## src/rtl/rob_core.sv

```systemverilog
// rob_core: in-order retirement buffer with two-CDB capture and operand queries; ROB_PERF_EN adds commit/flush counters
module rob_core #(
    parameter int ROBBW = 4,
    parameter int REGBW = 5
) (
    input  logic             clk,
    input  logic             rst,
    input  logic             rdy,
    input  logic             issue_flag,
    input  logic [REGBW-1:0] issue_rd,
    input  logic             issue_is_store,
    input  logic             issue_is_br,
    output logic [ROBBW-1:0] alloc_id,
    output logic             rob_full,
    input  logic [ROBBW-1:0] id1,
    input  logic [ROBBW-1:0] id2,
    output logic             id1_ready,
    output logic             id2_ready,
    output logic [31:0]      id1_val,
    output logic [31:0]      id2_val,
    input  logic             ex_cdb_flag,
    input  logic [ROBBW-1:0] ex_cdb_rob_id,
    input  logic [31:0]      ex_cdb_val,
    input  logic             ex_cdb_mispred,
    input  logic [31:0]      ex_cdb_pc,
    input  logic             ld_cdb_flag,
    input  logic [ROBBW-1:0] ld_cdb_rob_id,
    input  logic [31:0]      ld_cdb_val,
    output logic             commit_flag,
    output logic [REGBW-1:0] commit_rd,
    output logic [ROBBW-1:0] commit_id,
    output logic [31:0]      commit_val,
    output logic             commit_store,
    output logic             flush,
`ifdef ROB_PERF_EN
    output logic [31:0]      perf_commit_cnt,
    output logic [31:0]      perf_flush_cnt,
`endif
    output logic [31:0]      flush_pc
);
    localparam logic [ROBBW-1:0] DEPTH = '1;
    localparam int N = 2 ** ROBBW;
    logic             valid_q [N];
    logic             ready_q [N];
    logic             st_q    [N];
    logic             br_q    [N];
    logic             mp_q    [N];
    logic [REGBW-1:0] rd_q    [N];
    logic [31:0]      val_q   [N];
    logic [31:0]      pc_q    [N];
    logic [ROBBW-1:0] head, tail, count;
    logic             do_commit, do_issue;

    function automatic logic [ROBBW-1:0] nxt(input logic [ROBBW-1:0] p);
        return (p == DEPTH) ? ROBBW'(1) : p + ROBBW'(1);
    endfunction

    assign alloc_id = tail;
    assign rob_full = count == DEPTH;

    // operand-readiness queries read registered slot state; id 0 is never valid
    always_comb begin
        id1_ready = id1 != '0 && valid_q[id1] && ready_q[id1];
        id2_ready = id2 != '0 && valid_q[id2] && ready_q[id2];
        id1_val   = id1_ready ? val_q[id1] : '0;
        id2_val   = id2_ready ? val_q[id2] : '0;
    end

    // head retirement and dispatch acceptance
    always_comb begin
        do_commit    = rdy && count != '0 && valid_q[head] && ready_q[head];
        commit_flag  = do_commit && rd_q[head] != '0;
        commit_rd    = do_commit ? rd_q[head] : '0;
        commit_id    = do_commit ? head : '0;
        commit_val   = do_commit ? val_q[head] : '0;
        commit_store = do_commit && st_q[head];
        flush        = do_commit && br_q[head] && mp_q[head];
        flush_pc     = flush ? pc_q[head] : '0;
        do_issue     = rdy && issue_flag && !rob_full && !flush;
    end

    // slot state, pointers and occupancy; a flush wipes everything speculative
    always_ff @(posedge clk) begin
        if (rst || (rdy && flush)) begin
            head  <= ROBBW'(1);
            tail  <= ROBBW'(1);
            count <= '0;
            for (int i = 0; i < N; i++) begin
                valid_q[i] <= 1'b0;
                ready_q[i] <= 1'b0;
            end
        end else if (rdy) begin
            if (do_issue) begin
                valid_q[tail] <= 1'b1;
                ready_q[tail] <= 1'b0;
                rd_q[tail]    <= issue_rd;
                st_q[tail]    <= issue_is_store;
                br_q[tail]    <= issue_is_br;
                mp_q[tail]    <= 1'b0;
                tail          <= nxt(tail);
            end
            if (ex_cdb_flag && valid_q[ex_cdb_rob_id]) begin
                ready_q[ex_cdb_rob_id] <= 1'b1;
                val_q[ex_cdb_rob_id]   <= ex_cdb_val;
                mp_q[ex_cdb_rob_id]    <= ex_cdb_mispred;
                pc_q[ex_cdb_rob_id]    <= ex_cdb_pc;
            end
            if (ld_cdb_flag && valid_q[ld_cdb_rob_id]) begin
                ready_q[ld_cdb_rob_id] <= 1'b1;
                val_q[ld_cdb_rob_id]   <= ld_cdb_val;
            end
            if (do_commit) begin
                valid_q[head] <= 1'b0;
                ready_q[head] <= 1'b0;
                head          <= nxt(head);
            end
            count <= count + ROBBW'(do_issue) - ROBBW'(do_commit);
        end
    end

`ifdef ROB_PERF_EN
    // retirement and flush event counters, wrapping naturally
    always_ff @(posedge clk) begin
        if (rst) begin
            perf_commit_cnt <= '0;
            perf_flush_cnt  <= '0;
        end else if (rdy) begin
            perf_commit_cnt <= perf_commit_cnt + 32'(do_commit);
            perf_flush_cnt  <= perf_flush_cnt + 32'(flush);
        end
    end
`endif
endmodule

```

## config.mk

```make
export PLATFORM = asap7
export DESIGN_NAME = rob_core
export DESIGN_NICKNAME = d
export VERILOG_FILES = /design/src/rtl/rob_core.sv
export SDC_FILE = /design/constraint.sdc
export NUM_CORES = 2
export LEC_CHECK = 0
export BUFFER_PORTS_ARGS = -buffer_cell BUFx2_ASAP7_75t_R
export CORE_AREA = 2 2 54.8 55
export CORNER = BC
export DETAILED_ROUTE_END_ITERATION = 8
export DIE_AREA = 0 0 56.8 57
export PLACE_DENSITY = 0.59
export SYNTH_ARGS = -nofsm -noshare
export SYNTH_HDL_FRONTEND = slang
export SYNTH_SLANG_ARGS = --single-unit
```

## constraint.sdc

```tcl
# times in ps, capacitances in fF
create_clock -name clk -period 330 [get_ports clk]
set_input_delay 66 -clock clk [delete_from_list [all_inputs] [get_ports clk]]
set_output_delay 66 -clock clk [all_outputs]
set_load 1 [all_outputs]
```

# Word-level counts from Yosys, hierarchy flattened
# Memories as Yosys holds them, arrays and structs flattened. A register that Yosys moved wholly into a read port is not among the register bits.
# Cells that the tools add are included.
# op_classes
n_addsub,4
n_eq_ne,3
n_mux,60
reduce_logical,32
# ops
op,n
$mux 32,4
$mux 4,25
$mux 1,30
$logic_and 1x1->1,17
$eq 4x4->1 const B,3
$reduce_bool 4->1,3
$add 4x1->4 const B,2
$reduce_or 1->1,6
$mux 5,1
$reduce_bool 5->1,1
$add 4x1->4,1
$reduce_and 2->1,2
$sub 4x1->4,1
$logic_not 1->1,2
$logic_or 1x1->1,1
# totals
register_bits,12
mem_bits_rw,1184
in_bits,126
out_inout_bits,147
word_cells,110
n_memories,8
# mem_list
memory,words,word_bits,read_ports,rd_clocked_by_memory_dff,wr,line_no,text
pc_q,16,32,1,1,1,50,logic [31:0] pc_q [N];
val_q,16,32,3,1,2,49,logic [31:0] val_q [N];
rd_q,16,5,1,1,1,48,logic [REGBW-1:0] rd_q [N];
br_q,16,1,1,1,1,46,logic br_q [N];
mp_q,16,1,1,1,2,47,logic mp_q [N];
ready_q,16,1,3,1,16,44,logic ready_q [N];
+2 memories,-,-,-,-,-,-,

# Depth between registers and ports, before layout
# logic_depth
ltp_word,14
mapped_depth,16
depth_no_buf,12

# Worst setup path after synthesis
# No wires, ideal clock.
# synth_path
path_type,reg-to-reg
from,register with a tool-made name
to,register count[2]
setup_time_ps,15.1
arrival_ps,347.5
t_required_ps,314.9
path_slack_ps,-32.5
path_stages_with_launch,16
n_path_buf,4
synth_period_minus_slack_ps,362.5
path_cell_list,DFFHQNx1 > BUFx6f > BUFx2 > AND2x2 > AO33x2 > OA21x2 > OR4x2 > INVx4 > BUFx3 > OA21x2 > BUFx2 > OAI21x1 > FAx1 > XOR2x2 > AND3x1 > OA21x2
# synth_lines
element,line_no,text
to (signal assigned),117,count <= count + ROBBW'(do_issue) - ROBBW'(do_commit);
to (decl),51,"logic [ROBBW-1:0] head, tail, count;"

==> impl_results.md <==
- Hold depth: 2
- Fraction of layout cells with a size suffix above 1: 41.00%
- Seq/Total Area, Yosys: 31.58%
- CTS tree: done
- Synth Cell Area: 1108 sq um
- Critical path launch point type: flop
- Max Transition Viols Final: 0
- Row Count: 195
- P_leak: 0.9979 uW
- First-pass GRT wire length: 57790 um
- Diodes inserted: 0
- Initial Util: 39.93%
- GRT Total Usage: 14.99%
- Max_cap viols: 0
- Final instance area: 1266 sq um
- Core Box Area: 2775 sq um
- Final HPWL from detailed placement: 29260 um
- Worst slew pin tran: 212.0 ps
- PnR Total Power: 17380 uW
- Ys Warns: 1
- Clock Latency Late Sink: 88 ps
- Mapped Nets: 9579
- Die X: 56.80 um
- Routed WL per cell: 4.127 um
- Hold Path Class: in -> reg
- Critical-path maximum fanout: 71
- Placed instance area: 1169 sq um
- # port buffers: 272
- R2r worst-path depth: 18
- Yosys top cell by area: DFFHQNx1
- Slew HR: 33.75%
- PwrDens: 13740 nW/um^2
- Main area contributors after synthesis: DFFHQNx1 32%, AO21x1 12%, OA211x2 11%, NAND2x1 7.2%, BUFx2 6.0%
- Final setup TNS: -64469 ps
- Final #Nets: 10.05k
- DRT antenna net count: 0
- Failing checks: setup timing
- Largest net degree at the start of global routing: 88
- Setup WS post-layout: -113.5 ps
- Number of register bits inferred by synthesis: 1200
- Clk sink count: 1200
- Core Util, Final: 45.61%
- Crit path capture type: output pin
- Peak Freq: 2255 MHz
- Area growth from synthesis to layout: 14.21%
- Ys async rst share: 0%
- Via density: 9.485
- CP required: 264 ps
- Synth Flop Type: DFFHQNx1
- Syn Inst Count: 9452
- Remaining DRCs: 0
- GRT overflow: 0
- Number of failing hold endpoints at the final stage: 0
- Setup CP Type: reg -> out
- Via count of the routed design: 100.2k
- Maximum vdd drop: 8.264 mV
- Final min period: 443.5 ps
- Vias in the first global route: 82.38k
- Yosys cell types: 42
- Die area: 3238 sq um
- WP data arrival: 377 ps
- Final setup vio count: 1334
- Pre-Repair DR Iteration Count: 5
- CTS root buffer: BUFx16f
- Top cell type's share of synthesized area: 31.58%
- Setup Skew: 14.79 ps
- CTS Buffer Depth: 3
- Filler cell count: 13.72k
- Die Y: 57 um
- Clk slew on worst S/H paths: 16 ps
- Num CTS Buffers: 71
- DRT iter0 DRCs: 2857
- Outcome: complete, but fails checks
- Total Wirelength: 43600 um
- IO Pins: 273
- RSZ-0062 raised after global routing: yes
- RePlAce Congestion: 0.6416
- Synth Area per Inst: 0.1172 sq um
- Final worst path period share: 134.4%
- H-tree depth: 3
area by class of cell:
cell class,count,area (sq um),share of cell area [%]
Tap cell,587,17.12,1.353
Sequential cell,1200,350.1,27.66
Clock buffer,107,37.09,2.931
Multi-Input combinational cell,6563,656.4,51.87
Clock inverter,19,4.024,0.3180
Timing Repair Buffer,1419,171.1,13.52
Inverter,667,29.58,2.338
Timing Repair inverter,1,0.08748,0.006913
placed cells by master (no fill, tap or decap), types with 17 or more instances in the layout:
cell	synthesis	final
AO21x1	1490	1488
DFFHQNx1	1200	1191
OA211x2	1038	1038
NAND2x1	914	900
NOR2x1	754	743
INVx1	664	655
BUFx3	96	629
OA21x2	582	582
OR3x1	438	438
BUFx6f	9	417
OA22x2	408	408
AND2x2	362	334
BUFx2	910	204
BUFx12f	1	131
AND3x1	130	128
OAI21x1	101	101
AND4x1	102	94
BUFx24	0	76
BUFx4f	6	37
AND5x1	39	36
OR5x1	35	33
OR2x2	34	31
AND2x4	0	27
AOI21x1	17	17
state kept, by name (all words and copies together) (netlist names), named ones only:
signal    count
rd_q         80
valid_q      16
val_q       512
st_q         16
head          4
mp_q         16
count         4
ready_q      16
pc_q        512
alloc_id      4
br_q         16
power by group:
group	switching (uW)	leakage [uW]	total, uW	internal [uW]
clock	2250	0.0401	5660	3410
sequential	744	0.175	7550	6810
combinational	1700	0.783	4180	2470
cells by family (layout without fill, tap and decap cells):
family,Yosys count,count (layout),synth area share (%)
compound gates,3683,3683,35.26
simple gates,2875,2875,23.49
buf+inv,1689,2213,9.590
flops,1200,1200,31.58
xor+xnor,4,4,0.05790
fa+ha+maj,1,1,0.01842
metal layers:
layer | up-vias | wire length [um] | global-route usage [%]
M7 | - | 26 | 0.07926
M6 | 2 | 80 | 0
M5 | 103 | 2111 | 4.508
M4 | 1312 | 7722 | 7.202
M3 | 10010 | 19730 | 28.83
M2 | 54800 | 13920 | 32.91
M1 | 33960 | - | -
synthesized netlist by cell type, types with 2 or more instances:
master and n:
AND2x2 362, AND3x1 130, AND4x1 102, AND4x2 7
AND5x1 39, AND5x2 13, AO21x1 1490, AO21x2 12
AO221x1 15, AO33x2 3, AOI211x1 7, AOI21x1 17
AOI22x1 2, BUFx2 910, BUFx3 96, BUFx4f 6
BUFx6f 9, DFFHQNx1 1200, INVx1 664, INVx2 2
NAND2x1 914, NAND2x2 2, NAND3x1 9, NOR2x1 754
NOR2x2 4, NOR3x1 14, OA211x2 1038, OA21x2 582
OA22x2 408, OA33x2 7, OAI21x1 101, OR2x2 34
OR3x1 438, OR4x1 17, OR5x1 35, XNOR2x2 3
worst max-delay path, cell delays in order (launching register included):
cell	delay, ps
DFFHQNx3	52
BUFx6f	19
BUFx12f	15
BUFx6f	21
AND2x2	39
AO21x1	17
OA21x2	18
OAI21x1	6
OA211x2	21
OA21x2	17
BUFx3	13
per-stage QoR:
step / hold WS, ps / setup slack [ps] / cells
2_1_floorplan: 41.46 / -16.78 / 9452
5_1_grt: 11.33 / -109.9 / 10560
4_1_cts: 0.2191 / -109.2 / 10450
6_report: 16.27 / -113.5 / 10560
3_5_place_dp: 43.13 / -35.30 / 10160
3_3_place_gp: 42.71 / -29.22 / 10160
repair_timing:
| action | 4_1_cts | 5_1_grt |
|---|---|---|
| setup buffers | 75 | 80 |
| hold buffers | 62 | 0 |
| pin swaps | 55 | 109 |
| cloned | 36 | 37 |
| gates resized for setup | 408 | 225 |
| endpoints found under the setup margin | 1289 | 1328 |
| hold endpoints to repair | 491 | 0 |
path summary, 6_finish.rpt:
kind / slack [ps] / from / endpoint
setup / recovery: -113 / flop / flush_pc[1]
hold / removal: 16 / ld_cdb_val[31] / val_q[2][31]
setup reg to reg: -77 / flop / val_q[9][9]
hold reg to reg: 45 / count[3] / count[3]
Power figures use the tool's default switching activity.
